--- src/rtl/tile_line_renderer.sv ---
// Background tile stage: walks one row of the 32x32 tile map, fetches 16x16 tile rows
// from tile VRAM and streams one palette index per clk_pix cycle into the next-line buffer.
// Each 8-pixel word takes 8 cycles to emit, and the TAM/VRAM fetch of the next word is
// hidden under those 8 cycles. As a result, the slots of consecutive words follow each
// other with no gap.
module tile_line_renderer #(
   parameter int H_RES    = 640,
   parameter int MAP_BITS = 5
) (
   input  logic                    clk_pix,
   input  logic                    btn_rst,
   input  logic                    start,
   input  logic [9:0]              line,
   input  logic [MAP_BITS+3:0]     scroll_x,
   input  logic [MAP_BITS+3:0]     scroll_y,
   output logic                    busy,
   output logic                    done,
   output logic [2*MAP_BITS-1:0]   tam_addr,
   input  logic [15:0]             tam_data,
   output logic [11:0]             vram_addr,
   input  logic [127:0]            vram_data,
   output logic                    lb_we,
   output logic [9:0]              lb_addr,
   output logic [7:0]              lb_data
);
   localparam int         WB        = MAP_BITS + 4;      // world coordinate width
   localparam logic [6:0] LAST_WORD = 7'(H_RES / 8);     // one extra word covers a misaligned scroll
   localparam logic [9:0] N_SLOTS   = 10'(H_RES + 8);
   localparam logic [9:0] X_LAST    = 10'(H_RES - 1);

   typedef enum logic [1:0] {IDLE = 2'd0, FILL = 2'd1, RUN = 2'd2, DONE = 2'd3} state_t;

   state_t          state_r, state_s;
   logic [2:0]      phase_r;        // position inside the 8-cycle word period
   logic [6:0]      word_r;         // word currently being fetched
   logic            more_r;         // words remain to be fetched
   logic            load_r;         // vram_data holds a fetched word this cycle
   logic            flip_r;         // hflip of the word in flight
   logic [WB-1:0]   wx_r;           // world x of the word being fetched
   logic [WB-1:0]   wx_next_s;
   logic [WB-1:0]   wy_s;
   logic [MAP_BITS-1:0] trow_r;
   logic [3:0]      rit_r;          // row inside the tile
   logic [2:0]      off_r;          // sub-word scroll offset
   logic [11:0]     vhold_r;        // last issued VRAM address, held while not fetching
   logic [9:0]      slot_r;         // index of the next slot to present
   logic [55:0]     shift_r;        // remaining slots of the current word
   logic [63:0]     ord_s;          // fetched word in slot order
   logic [9:0]      x_s;
   logic            we_s;
   logic            active_s;
   logic            vis_s;          // VRAM address issue cycle
   logic            unused_s;

   // Reorders the 8 pixels of a VRAM word into slot order; the upper byte of each pixel is ignored.
   function automatic logic [63:0] order_pixels(input logic [127:0] word, input logic flip);
      logic [63:0] res;
      res = 64'd0;
      for (int j = 0; j < 8; j++) begin
         if (flip) begin
            res[8*j +: 8] = word[16*(7-j) +: 8];
         end else begin
            res[8*j +: 8] = word[16*j +: 8];
         end
      end
      return res;
   endfunction

   // Parity over the reserved TAM bits and the unused top line bit; these inputs carry no function.
   function automatic logic reserved_parity(input logic [8:0] bits);
      return ^bits;
   endfunction

   assign unused_s  = reserved_parity({tam_data[15:8], line[9]});
   assign wy_s      = line[WB-1:0] + scroll_y;
   assign wx_next_s = wx_r + WB'(8);
   assign active_s  = (state_r == FILL) || (state_r == RUN);
   assign vis_s     = active_s && (phase_r == 3'd1) && more_r;
   assign ord_s     = order_pixels(vram_data, flip_r);
   assign x_s       = slot_r - {7'd0, off_r};
   assign we_s      = (slot_r >= {7'd0, off_r}) && (x_s <= X_LAST);
   assign busy      = active_s;
   assign done      = (state_r == DONE);

   // VRAM address follows the TAM entry in its issue cycle and is otherwise held.
   always_comb begin
      if (vis_s) begin
         vram_addr = {tam_data[6:0], rit_r, wx_r[3] ^ tam_data[7]};
      end else begin
         vram_addr = vhold_r;
      end
   end

   // Next-state logic: a start is only taken in IDLE, so starts while busy or during DONE are dropped.
   always_comb begin
      state_s = state_r;
      case (state_r)
         IDLE:    if (start)              state_s = FILL; else state_s = IDLE;
         FILL:    if (load_r)             state_s = RUN;  else state_s = FILL;
         RUN:     if (slot_r == N_SLOTS)  state_s = DONE; else state_s = RUN;
         DONE:    state_s = IDLE;
         default: state_s = IDLE;
      endcase
   end

   // State register.
   always_ff @(posedge clk_pix or negedge btn_rst) begin
      if (!btn_rst) begin
         state_r <= IDLE;
      end else begin
         state_r <= state_s;
      end
   end

   // Fetch sequencer: latches the line geometry on start, then issues one TAM/VRAM fetch per word.
   always_ff @(posedge clk_pix or negedge btn_rst) begin
      if (!btn_rst) begin
         phase_r  <= 3'd0;
         word_r   <= 7'd0;
         more_r   <= 1'b0;
         load_r   <= 1'b0;
         flip_r   <= 1'b0;
         wx_r     <= '0;
         trow_r   <= '0;
         rit_r    <= 4'd0;
         off_r    <= 3'd0;
         vhold_r  <= 12'd0;
         tam_addr <= '0;
      end else if (state_r == IDLE) begin
         load_r <= 1'b0;
         if (start) begin
            tam_addr <= {wy_s[WB-1:4], scroll_x[WB-1:4]};
            trow_r   <= wy_s[WB-1:4];
            rit_r    <= wy_s[3:0];
            wx_r     <= {scroll_x[WB-1:3], 3'b000};
            off_r    <= scroll_x[2:0];
            phase_r  <= 3'd0;
            word_r   <= 7'd0;
            more_r   <= 1'b1;
         end
      end else begin
         phase_r <= phase_r + 3'd1;
         load_r  <= vis_s;
         if (vis_s) begin
            vhold_r <= vram_addr;
            flip_r  <= tam_data[7];
         end
         if (active_s && (phase_r == 3'd7) && more_r) begin
            if (word_r == LAST_WORD) begin
               more_r <= 1'b0;
            end else begin
               word_r   <= word_r + 7'd1;
               wx_r     <= wx_next_s;
               tam_addr <= {trow_r, wx_next_s[WB-1:4]};
            end
         end
      end
   end

   // Pixel output: load a fetched word, then shift one slot per cycle onto the line-buffer port.
   always_ff @(posedge clk_pix or negedge btn_rst) begin
      if (!btn_rst) begin
         slot_r  <= 10'd0;
         shift_r <= 56'd0;
         lb_we   <= 1'b0;
         lb_addr <= 10'd0;
         lb_data <= 8'd0;
      end else if (state_r == IDLE) begin
         slot_r <= 10'd0;
         lb_we  <= 1'b0;
      end else if (load_r || ((state_r == RUN) && (slot_r != N_SLOTS))) begin
         if (load_r) begin
            lb_data <= ord_s[7:0];
            shift_r <= ord_s[63:8];
         end else begin
            lb_data <= shift_r[7:0];
            shift_r <= {8'd0, shift_r[55:8]};
         end
         lb_we   <= we_s;
         lb_addr <= x_s;
         slot_r  <= slot_r + 10'd1;
      end else begin
         lb_we <= 1'b0;
      end
   end

endmodule

--- config.mk ---
export PLATFORM = ihp-sg13g2
export DESIGN_NAME = tile_line_renderer
export DESIGN_NICKNAME = d
export VERILOG_FILES = /design/src/rtl/tile_line_renderer.sv
export SDC_FILE = /design/constraint.sdc
export NUM_CORES = 1
export LEC_CHECK = 0
export BUFFER_PORTS_ARGS = -buffer_cell sg13g2_buf_1
export CORE_ASPECT_RATIO = 1.5
export CORE_UTILIZATION = 50
export CTS_BUF_LIST = sg13g2_buf_16
export DETAILED_ROUTE_END_ITERATION = 6
export PLACE_DENSITY = 0.8
export SKIP_CTS_REPAIR_TIMING = 1
export SYNTH_ARGS = -nofsm -noshare
export SYNTH_HDL_FRONTEND = slang
export SYNTH_SLANG_ARGS = --single-unit
--- constraint.sdc ---
create_clock -name clk_pix -period 2 [get_ports clk_pix]
set_input_delay 0.2 -clock clk_pix [delete_from_list [all_inputs] [get_ports clk_pix]]
set_output_delay 0.2 -clock clk_pix [all_outputs]
set_load 0.01 [all_outputs]
==> impl_metrics.csv, run 1 <==
group,metric,value,unit
run_status,status,"finished with violations",
run_status,failed_checks,"max-fanout violations",
global_route,grt_pass1_vias,6747,
sta,fanout_violations,1,
floorplan,start_util,51.4,%
global_route,globalRouteOverflowTotal,0,
clock_tree,cts-buffers-inserted,49,
sta,setup_viol,0,
drt,drt-initial-drc-count,569,
placed_design,dp_hpwl,22000,µm
power,powerDensity,824,mW/mm²
setup_path,path_class,"flop to output pin",
drt,drt_first_pass_iters,5,
placed_design,place_ws,0.283,ns
placed_design,gp_congestion,0.530,
drt,drc,0,
setup_path,endpoint_kind,"output pin",
global_route,grt_max_degree,17,
floorplan,coreArea,0.0273,mm²
drt,drt-total-wl,28400,µm
layout,post_route_cells_drive_above_1_share,5.72,%
min_path,hp-class,"primary input to flop",
sta,skew,0.00586,ns
yosys,avgSynthCellArea,15.7,µm²
sta,max_freq,553,MHz
sta,hold_violations,0,
global_route,grt_pass1_wl,44500,µm
floorplan,nWellTaps,0,
sta,worst_slack,0.193,ns
sta,fin_crit_sh,90.4,%
setup_path,arrival,1.61,ns
clock_tree,clock_sinks,135,
clock_tree,clkLatencyLatePin,0.28,ns
drt,route.metal3.wl,10600,µm
sta,slew_viol_final,0,
floorplan,dieWidth,172,µm
clock_tree,clk_path_buf_depth,3,
yosys,ys_warn_count,1,
yosys,synth-main-ff-cell,"dfrbpq_1",
sta,period_minus_slack,1.81,ns
drt,wl_per_cell,25.0,µm
clock_tree,htreeDepth,5,
yosys,synth-seq-cells,135,
sta,finalSetupTns,0,ns
sta,rsz0062_at_grt,"false",
floorplan,die-area,0.0413,mm²
floorplan,fp.dieH,240,µm
drt,via_per_inst,6.20,
yosys,yosys.cell_types.count,35,
setup_path,crit_slowest_cell,"dfrbpq_1",
setup_path,path_cells,"xor2_1, nand3_1, nor3_1, buf_2, buf_2, mux2_1, buf_1",
global_route,antenna_found_initial,0,
setup_path,crit_top_cell,"buf_2",
sta,slew-limit-headroom,84.4,%
sta,tightest_slew,0.392,ns
drt,vias,7038,
power,worst_ir_drop_vdd,9010,µV
floorplan,rows,53,
clock_tree,clkSlewWorstSetupHoldPaths,0.02,ns
power,power,14300,µW
power,leakage,0.757,µW
setup_path,max_stage_delay,0.26,ns
clock_tree,cts_tree,"done",
layout,area_growth,23.3,%
drt,drtAntennaViolNets,0,
job,cap_violations,0,
setup_path,required,1.80,ns
floorplan,pin_count,218,
layout,antenna_cells,0,
clock_tree,root_buffer,"buf_16",
yosys,ys_seq_area_share,47.1,%
yosys,postSynthCellCount,894,
yosys,syn-cell-area,0.0140,mm²
drt,drt-metal2-wl,16300,µm
yosys,syn_nets,1069,
layout,fin_nets,1306,
global_route,gr-usage-all-layers,9.27,%
setup_path,start_kind,"flop",
placed_design,port_buffers,144,
drt,dr_wl_metal4,1550,µm
setup_path,cp_max_fo,8,
[cells in the mapped netlist (6+ instances only)]
library cell / n / share of area (%)
nor2_1: 31 / 1.6
or2_1: 7 / 0.45
xnor2_1: 29 / 3.0
nand3_1: 81 / 5.2
nand2_1: 162 / 8.4
a21oi_1: 18 / 1.2
and2_1: 8 / 0.52
inv_1: 20 / 0.78
mux2_1: 36 / 4.7
nand4_1: 7 / 0.54
o21ai_1: 157 / 10
dfrbpq_1: 135 / 47
a22oi_1: 8 / 0.62
buf_1: 50 / 2.6
xor2_1: 12 / 1.2
buf_8: 15 / 2.5
nand2b_1: 64 / 4.1
buf_2: 6 / 0.39
[kinds of logic (layout without fill, tap and decap cells)]
kind of cell | after synthesis | in the layout | synth area share, %
buffers and inverters | 98 | 340 | 7.43
AO/OA/AOI/OAI | 193 | 193 | 12.9
XOR/XNOR | 41 | 41 | 4.24
AND/OR/NAND/NOR | 391 | 391 | 23.7
multiplexers | 36 | 36 | 4.65
flip-flops | 135 | 135 | 47.1
[sequential cells by signal, indices dropped and copies added (netlist names)]
name and flops:
flip_r 1, lb_addr 10, lb_data 8, lb_we 1, load_r 1, more_r 1
off_r 3, phase_r 3, rit_r 4, shift_r 56, slot_r 10, state_r 2
tam_addr 10, trow_r 5, vhold_r 12, word_r 7, wx_r 1
[area by class of cell]
type,count,area (µm²)
timing repair buffer,264,1950
multi-input combinational,661,6380
fill,1352,10000
clock inverter,7,38.1
sequential,135,6610
clock buffer,49,2220
inverter,20,109
[power by group]
part,internal [µW],total [µW],switching (µW)
Sequential,5260,5740,476
Clock,3550,4740,1190
Combinational,1640,3790,2150
[placed cells by master (no fill, tap or decap), types with 12 or more instances in the layout]
cell type	instances
nor2_1	31
buf_1	255
o21ai_1	157
a21oi_1	18
buf_16	49
xor2_1	12
nand2b_1	64
dfrbpq_1	135
xnor2_1	29
mux2_1	36
nand3_1	81
inv_1	27
nand2_1	162
[routing by layer]
layer   up-vias  GRT usage [%]  part of all wire [%]
Metal2     3171           26.2                    57
Metal1     3615              -                     -
Metal5        -              0                     0
Metal4        0          0.159                   5.5
Metal3      252           12.0                    37
[per-stage QoR]
stage	utilization, %	instance area, µm²	hold slack, ns	std cells
CTS	63.3	17300	0.0829	1134
detailed placement	55.0	15000	0.274	1078
global route	63.4	17300	0.0782	1136
global placement	55.0	15000	0.270	1078
finish	63.4	17300	0.108	1136
floorplan	-	14000	0.262	894
[worst max-delay path: cells and delay by family, from the launching register on]
family,cells,cell delay [ns]
simple gates,2,0.25
flops,1,0.26
buf+inv,3,0.45
mux,1,0.19
xor+xnor,1,0.18
[path summary, 6_finish.rpt]
kind	startpoint	to	slack [ns]	depth (start not counted)
setup / recovery	state_r[0]	vram_addr[3]	0.19	7
hold / removal	scroll_x[2]	off_r[2]	0.11	2
setup reg to reg	slot_r[4]	lb_data[6]	0.26	8
hold reg to reg	lb_addr[6]	lb_addr[6]	0.28	2
max in group asynchronous	btn_rst	shift_r[36]	1.13	3
min in group asynchronous	btn_rst	lb_data[2]	0.50	2
(Power assumes the default switching activity.)
==> inputs of run 2 (changes only) <==
--- a/config.mk
+++ b/config.mk
@@ -11,6 +11,7 @@
 export CTS_BUF_LIST = sg13g2_buf_16
 export DETAILED_ROUTE_END_ITERATION = 6
 export PLACE_DENSITY = 0.8
+export REMOVE_ABC_BUFFERS = 1
 export SKIP_CTS_REPAIR_TIMING = 1
 export SYNTH_ARGS = -nofsm -noshare
 export SYNTH_HDL_FRONTEND = slang
==> run 2 against run 1 <==
Against the previous run: the run still ends with max-fanout violations unresolved; utilization about the same; global-route usage decreased by 0.78 points; sequential share of layout area about the same; flip-flop and latch count unchanged; routed wire length decreased by 8.9%; worst hold slack improved by 0.0021 ns; cell count decreased by 0.35%; register-to-register slack improved by 0.08 ns; power decreased by 0.91%; first-iteration DRC count decreased by 32%; non-clock buffer count decreased by 4; sequential power about the same; highest routed layer is now Metal5.
==> impl_metrics.csv, run 2 (synthesized netlist as in run 1, its figures left out) <==
group,metric,value,unit
setup_path,crit_buf_inv,3,
layout,regMostFlops,"shift_r",
layout,antenna_cells,0,
setup_path,path_class,"flop to output pin",
setup_path,r2r-start,"slot_r[4]",
min_path,hold-path-endpoint,"off_r[1]",
sta,tightest_slew,0.426,ns
drt,drt-total-wl,25900,µm
clock_tree,root_buffer,"buf_16",
placed_design,port_buffers,144,
floorplan,dieWidth,172,µm
drt,wl_per_cell,22.9,µm
setup_path,max_stage_delay,0.26,ns
global_route,grt_pass1_vias,6611,
layout,area_growth,23.4,%
clock_tree,clkSlewWorstSetupHoldPaths,0.02,ns
sta,rsz0062_at_grt,"false",
clock_tree,clkLatencyLatePin,0.28,ns
setup_path,required,1.80,ns
run_status,failed_checks,"max-fanout violations",
sta,period_minus_slack,1.78,ns
sta,slew-limit-headroom,83.0,%
setup_path,endpoint_kind,"output pin",
placed_design,dp_hpwl,19900,µm
clock_tree,clock_sinks,135,
clock_tree,clk_path_buf_depth,3,
power,worst_ir_drop_vdd,24300,µV
drt,drtAntennaViolNets,0,
sta,hold_violations,0,
setup_path,reg2reg_to,"shift_r[7]",
floorplan,start_util,51.4,%
floorplan,nWellTaps,0,
layout,fin_nets,1302,
floorplan,coreArea,0.0273,mm²
setup_path,r2r_cells,8,
global_route,globalRouteOverflowTotal,0,
global_route,grt_pass1_wl,41300,µm
layout,post_route_cells_drive_above_1_share,6.01,%
drt,via_per_inst,5.86,
sta,skew,0.00400,ns
clock_tree,cts_tree,"done",
sta,setup_viol,0,
floorplan,rows,53,
min_path,hp-class,"primary input to flop",
drt,drt-initial-drc-count,385,
layout,largest_register_ffs,56,
layout,final_cell_mix,"buf_1 (248), nand2_1 (162), o21ai_1 (157)",
setup_path,cp_max_fo,8,
clock_tree,htreeDepth,5,
layout,top_regs,"shift_r x56, vhold_r x12",
setup_path,crit_slowest_cell,"dfrbpq_1",
layout,layout_commonest_cell,"buf_1",
setup_path,cp_top_family,"buffers and inverters",
global_route,gr-usage-all-layers,8.49,%
sta,slew_viol_final,0,
placed_design,place_ws,0.345,ns
placed_design,gp_congestion,0.538,
min_path,hold_path_depth,2,
floorplan,fp.dieH,240,µm
global_route,grt_max_degree,17,
setup_path,rrSetupSlack,0.34,ns
drt,drt_first_pass_iters,5,
setup_path,crit_top_cell,"buf_2",
job,cap_violations,0,
run_status,status,"finished with violations",
floorplan,die-area,0.0413,mm²
min_path,hp-start,"scroll_x[1]",
floorplan,pin_count,218,
sta,max_freq,563,MHz
sta,fanout_violations,1,
clock_tree,cts-buffers-inserted,49,
setup_path,start_kind,"flop",
setup_path,arrival,1.58,ns
sta,worst_slack,0.224,ns
drt,drc,0,
sta,hold_ws,0.110,ns
global_route,antenna_found_initial,0,
power,powerDensity,816,mW/mm²
setup_path,path_cells,"xor2_1, nand3_1, nor3_1, buf_2, buf_2, mux2_1, buf_1",
sta,fin_crit_sh,88.8,%
drt,vias,6633,
power,leakage,0.754,µW
## run 2: worst max-delay path by stage
| stage | startpoint | to | slack [ns] | cells after the start |
|---|---|---|---|---|
| after floorplan | load_r | lb_addr[3] | -1.05 | 4 |
| after global placement | state_r[0] | vram_addr[4] | 0.35 | 7 |
| after detailed placement | state_r[0] | vram_addr[4] | 0.35 | 7 |
| after CTS | state_r[0] | vram_addr[4] | 0.02 | 7 |
| after global routing | state_r[0] | vram_addr[4] | 0.04 | 7 |
| final | state_r[0] | vram_addr[4] | 0.22 | 7 |
## run 2: area by class of cell
| type | instances | area (µm²) |
|---|---|---|
| clock buffer | 49 | 2220 |
| clock inverter | 7 | 38.1 |
| fill | 1384 | 10000 |
| inverter | 20 | 109 |
| multi-input combinational | 661 | 6380 |
| sequential | 135 | 6610 |
| timing repair buffer | 260 | 1950 |
## run 2: metrics by stage
stage | utilization (%) | instances | cell area (µm²) | setup TNS (ns) | total power, µW
floorplan | - | 816 | 13100 | -85.10 | 8340
global route | 63.4 | 1132 | 17300 | 0 | 14900
CTS | 63.4 | 1131 | 17300 | 0 | 14200
finish | 63.4 | 1132 | 17300 | 0 | 14100
detailed placement | 55.1 | 1075 | 15000 | 0 | 9420
global placement | 55.1 | 1075 | 15000 | 0 | 9280
## run 2: layer usage
metal / track usage, % / vias to the layer above / wire length, µm
Metal1: - / 3614 / -
Metal2: 22.3 / 2890 / 14600
Metal3: 12.5 / 127 / 10700
Metal4: 0 / 2 / 621
Metal5: 0 / - / 5
## run 2: worst reg2reg max path: cells and delay by family, from the launching register on
kind | cells | stage delay [ns]
flops | 1 | 0.24
simple gates | 4 | 0.75
compound gates | 2 | 0.14
buf+inv | 2 | 0.39
## run 2: power by group
group	switching, µW	internal (µW)
clock network	1170	3550
registers	461	5260
logic	2040	1650
total	3670	10500
==> inputs of run 3 (changes only) <==
--- a/config.mk
+++ b/config.mk
@@ -7,10 +7,10 @@
 export LEC_CHECK = 0
 export BUFFER_PORTS_ARGS = -buffer_cell sg13g2_buf_1
 export CORE_ASPECT_RATIO = 1.5
-export CORE_UTILIZATION = 50
+export CORE_UTILIZATION = 55
 export CTS_BUF_LIST = sg13g2_buf_16
 export DETAILED_ROUTE_END_ITERATION = 6
-export PLACE_DENSITY = 0.8
+export PLACE_DENSITY = 0.87
 export REMOVE_ABC_BUFFERS = 1
 export SKIP_CTS_REPAIR_TIMING = 1
 export SYNTH_ARGS = -nofsm -noshare
==> run 3 against run 2 <==
Against the previous run: the run still ends with max-fanout violations unresolved; cell area is 0.36% lower; highest routed layer unchanged; register-to-register slack worse by 0.03 ns; sequential share of layout area is 0.14 points higher; flip-flop and latch count stayed put; critical path depth stayed put; routed wire length is 4.2% higher; power is 0.28% higher; global-route usage is 0.97 points higher; clock-buffer cell count stayed put; combinational power hardly changed; non-clock buffer count is 5 lower; fmax is 4.3% lower.
==> impl_metrics.csv, run 3 (synthesized netlist as in run 1, its figures left out) <==
group,metric,value,unit
drt,drt-metal2-wl,15100,µm
floorplan,coreArea,0.0251,mm²
layout,final_cell_mix,"buf_1 (245), nand2_1 (162), o21ai_1 (157)",
drt,drc,0,
sta,fanout_violations,1,
clock_tree,clock_sinks,135,
layout,top_regs,"shift_r x56, vhold_r x12",
power,powerDensity,822,mW/mm²
layout,largest_register_ffs,56,
setup_path,endpoint_kind,"output pin",
global_route,gr-usage-all-layers,9.47,%
drt,vias,6857,
layout,area_growth,22.9,%
drt,drt-total-wl,27000,µm
run_status,status,"finished with violations",
power,p_seq_share,40.5,%
floorplan,pin_count,218,
setup_path,arrival,1.66,ns
layout,layout_commonest_cell,"buf_1",
clock_tree,cts-buffers-inserted,49,
clock_tree,clk_path_buf_depth,3,
drt,drtAntennaViolNets,0,
floorplan,start_util,56.0,%
layout,multiInputGateArea,0.00639,mm²
drt,dr_wl_metal4,820,µm
run_status,failed_checks,"max-fanout violations",
drt,via_per_inst,6.08,
sta,tightest_slew,0.377,ns
power,leakage,0.627,µW
sta,skew,0.0158,ns
sta,max_freq,539,MHz
layout,regMostFlops,"shift_r",
power,p_sw,3750,µW
sta,rsz0062_at_grt,"false",
setup_path,path_class,"flop to output pin",
setup_path,start_kind,"flop",
layout,seqCellArea,0.00661,mm²
drt,drt-initial-drc-count,457,
placed_design,dpl_cell_area,0.0150,mm²
sta,setup_viol,0,
floorplan,fp.dieH,231,µm
sta,hold_violations,0,
sta,slew_viol_final,0,
placed_design,port_buffers,144,
job,cap_violations,0,
floorplan,dieWidth,165,µm
setup_path,required,1.80,ns
drt,wl_per_cell,23.9,µm
floorplan,rows,51,
layout,antenna_cells,0,
sta,hold_ws,0.116,ns
placed_design,dp_hpwl,20400,µm
clock_tree,clkSlewWorstSetupHoldPaths,0.02,ns
global_route,antenna_found_initial,0,
clock_tree,htreeDepth,5,
drt,drt_first_pass_iters,5,
floorplan,die-area,0.0382,mm²
layout,postLayoutCellArea,0.0173,mm²
layout,post_route_cells_drive_above_1_share,5.94,%
layout,fillers,1161,
setup_path,cp_max_fo,8,
sta,fin_crit_sh,92.8,%
min_path,hp-class,"primary input to flop",
layout,fin_nets,1297,
global_route,grt_pass1_wl,42700,µm
sta,slew-limit-headroom,84.9,%
global_route,grt_pass1_vias,6618,
power,switching_share,26.5,%
sta,period_minus_slack,1.86,ns
power,p_int,10400,µW
clock_tree,cts_tree,"done",
power,clock_power_share,33.3,%
clock_tree,root_buffer,"buf_16",
clock_tree,clkLatencyLatePin,0.29,ns
placed_design,gp_congestion,0.590,
floorplan,nWellTaps,0,
global_route,grt_max_degree,17,
power,share_comb_of_total_power,26.2,%
drt,route.metal3.wl,11100,µm
power,worst_ir_drop_vdd,10000,µV
global_route,globalRouteOverflowTotal,0,
run 3: cell types whose count changed in the layout (fill, tap and decap cells not counted):
cell	delta
buf_1	-3
buf_8	-2
nor3_1	-1
nor3_2	+1
run 3: area by class of cell:
class                           instances  share of cell area, %
Sequential cell                       135                   38.3
Multi-Input combinational cell        661                   37.0
Clock buffer                           49                   12.9
Timing Repair Buffer                  255                   10.9
Inverter                               20                  0.631
Clock inverter                          7                  0.221
run 3: stage by stage:
step | std cells | power [µW] | setup WS, ns | utilization [%] | setup TNS (ns)
after floorplan | 816 | 8340 | -1.05 | - | -85.10
after global placement | 1071 | 9230 | 0.344 | 59.7 | 0
after detailed placement | 1071 | 9410 | 0.298 | 59.7 | 0
after CTS | 1127 | 14200 | 0.0175 | 68.8 | 0
after global routing | 1127 | 14900 | 0.0590 | 68.8 | 0
final | 1127 | 14200 | 0.145 | 68.8 | 0
run 3: path summary, 6_finish.rpt:
check,from,to,slack [ns],cells past startpoint
min,scroll_x[1],off_r[1],0.12,2
max in group asynchronous,btn_rst,shift_r[32],1.08,4
max reg2reg,slot_r[4],shift_r[28],0.31,8
max,state_r[0],vram_addr[2],0.14,7
min in group asynchronous,btn_rst,slot_r[9],0.26,1
min reg2reg,shift_r[41],shift_r[41],0.28,2
run 3: power groups by stage:
stage	clock (µW)	sequential (µW)	combinational, µW
after global routing	4890	5830	4150
final	4720	5740	3710
after CTS	4750	5740	3720
after detailed placement	0	5760	3650
after global placement	0	5720	3510
after floorplan	0	5870	2470
run 3: worst max-delay path, cell delays in order (launching register included):
cell	delay [ns]
dfrbpq_1	0.27
xor2_1	0.22
nand3_1	0.14
nor3_2	0.13
buf_2	0.15
buf_1	0.17
mux2_1	0.20
buf_1	0.10
run 3: per-layer routing:
layer	vias to the layer above	global-route usage (%)	part of all wire [%]
Metal5	-	0	0.070
Metal4	2	0.0571	3.0
Metal3	170	13.7	41
Metal2	3102	25.0	56
Metal1	3583	-	-
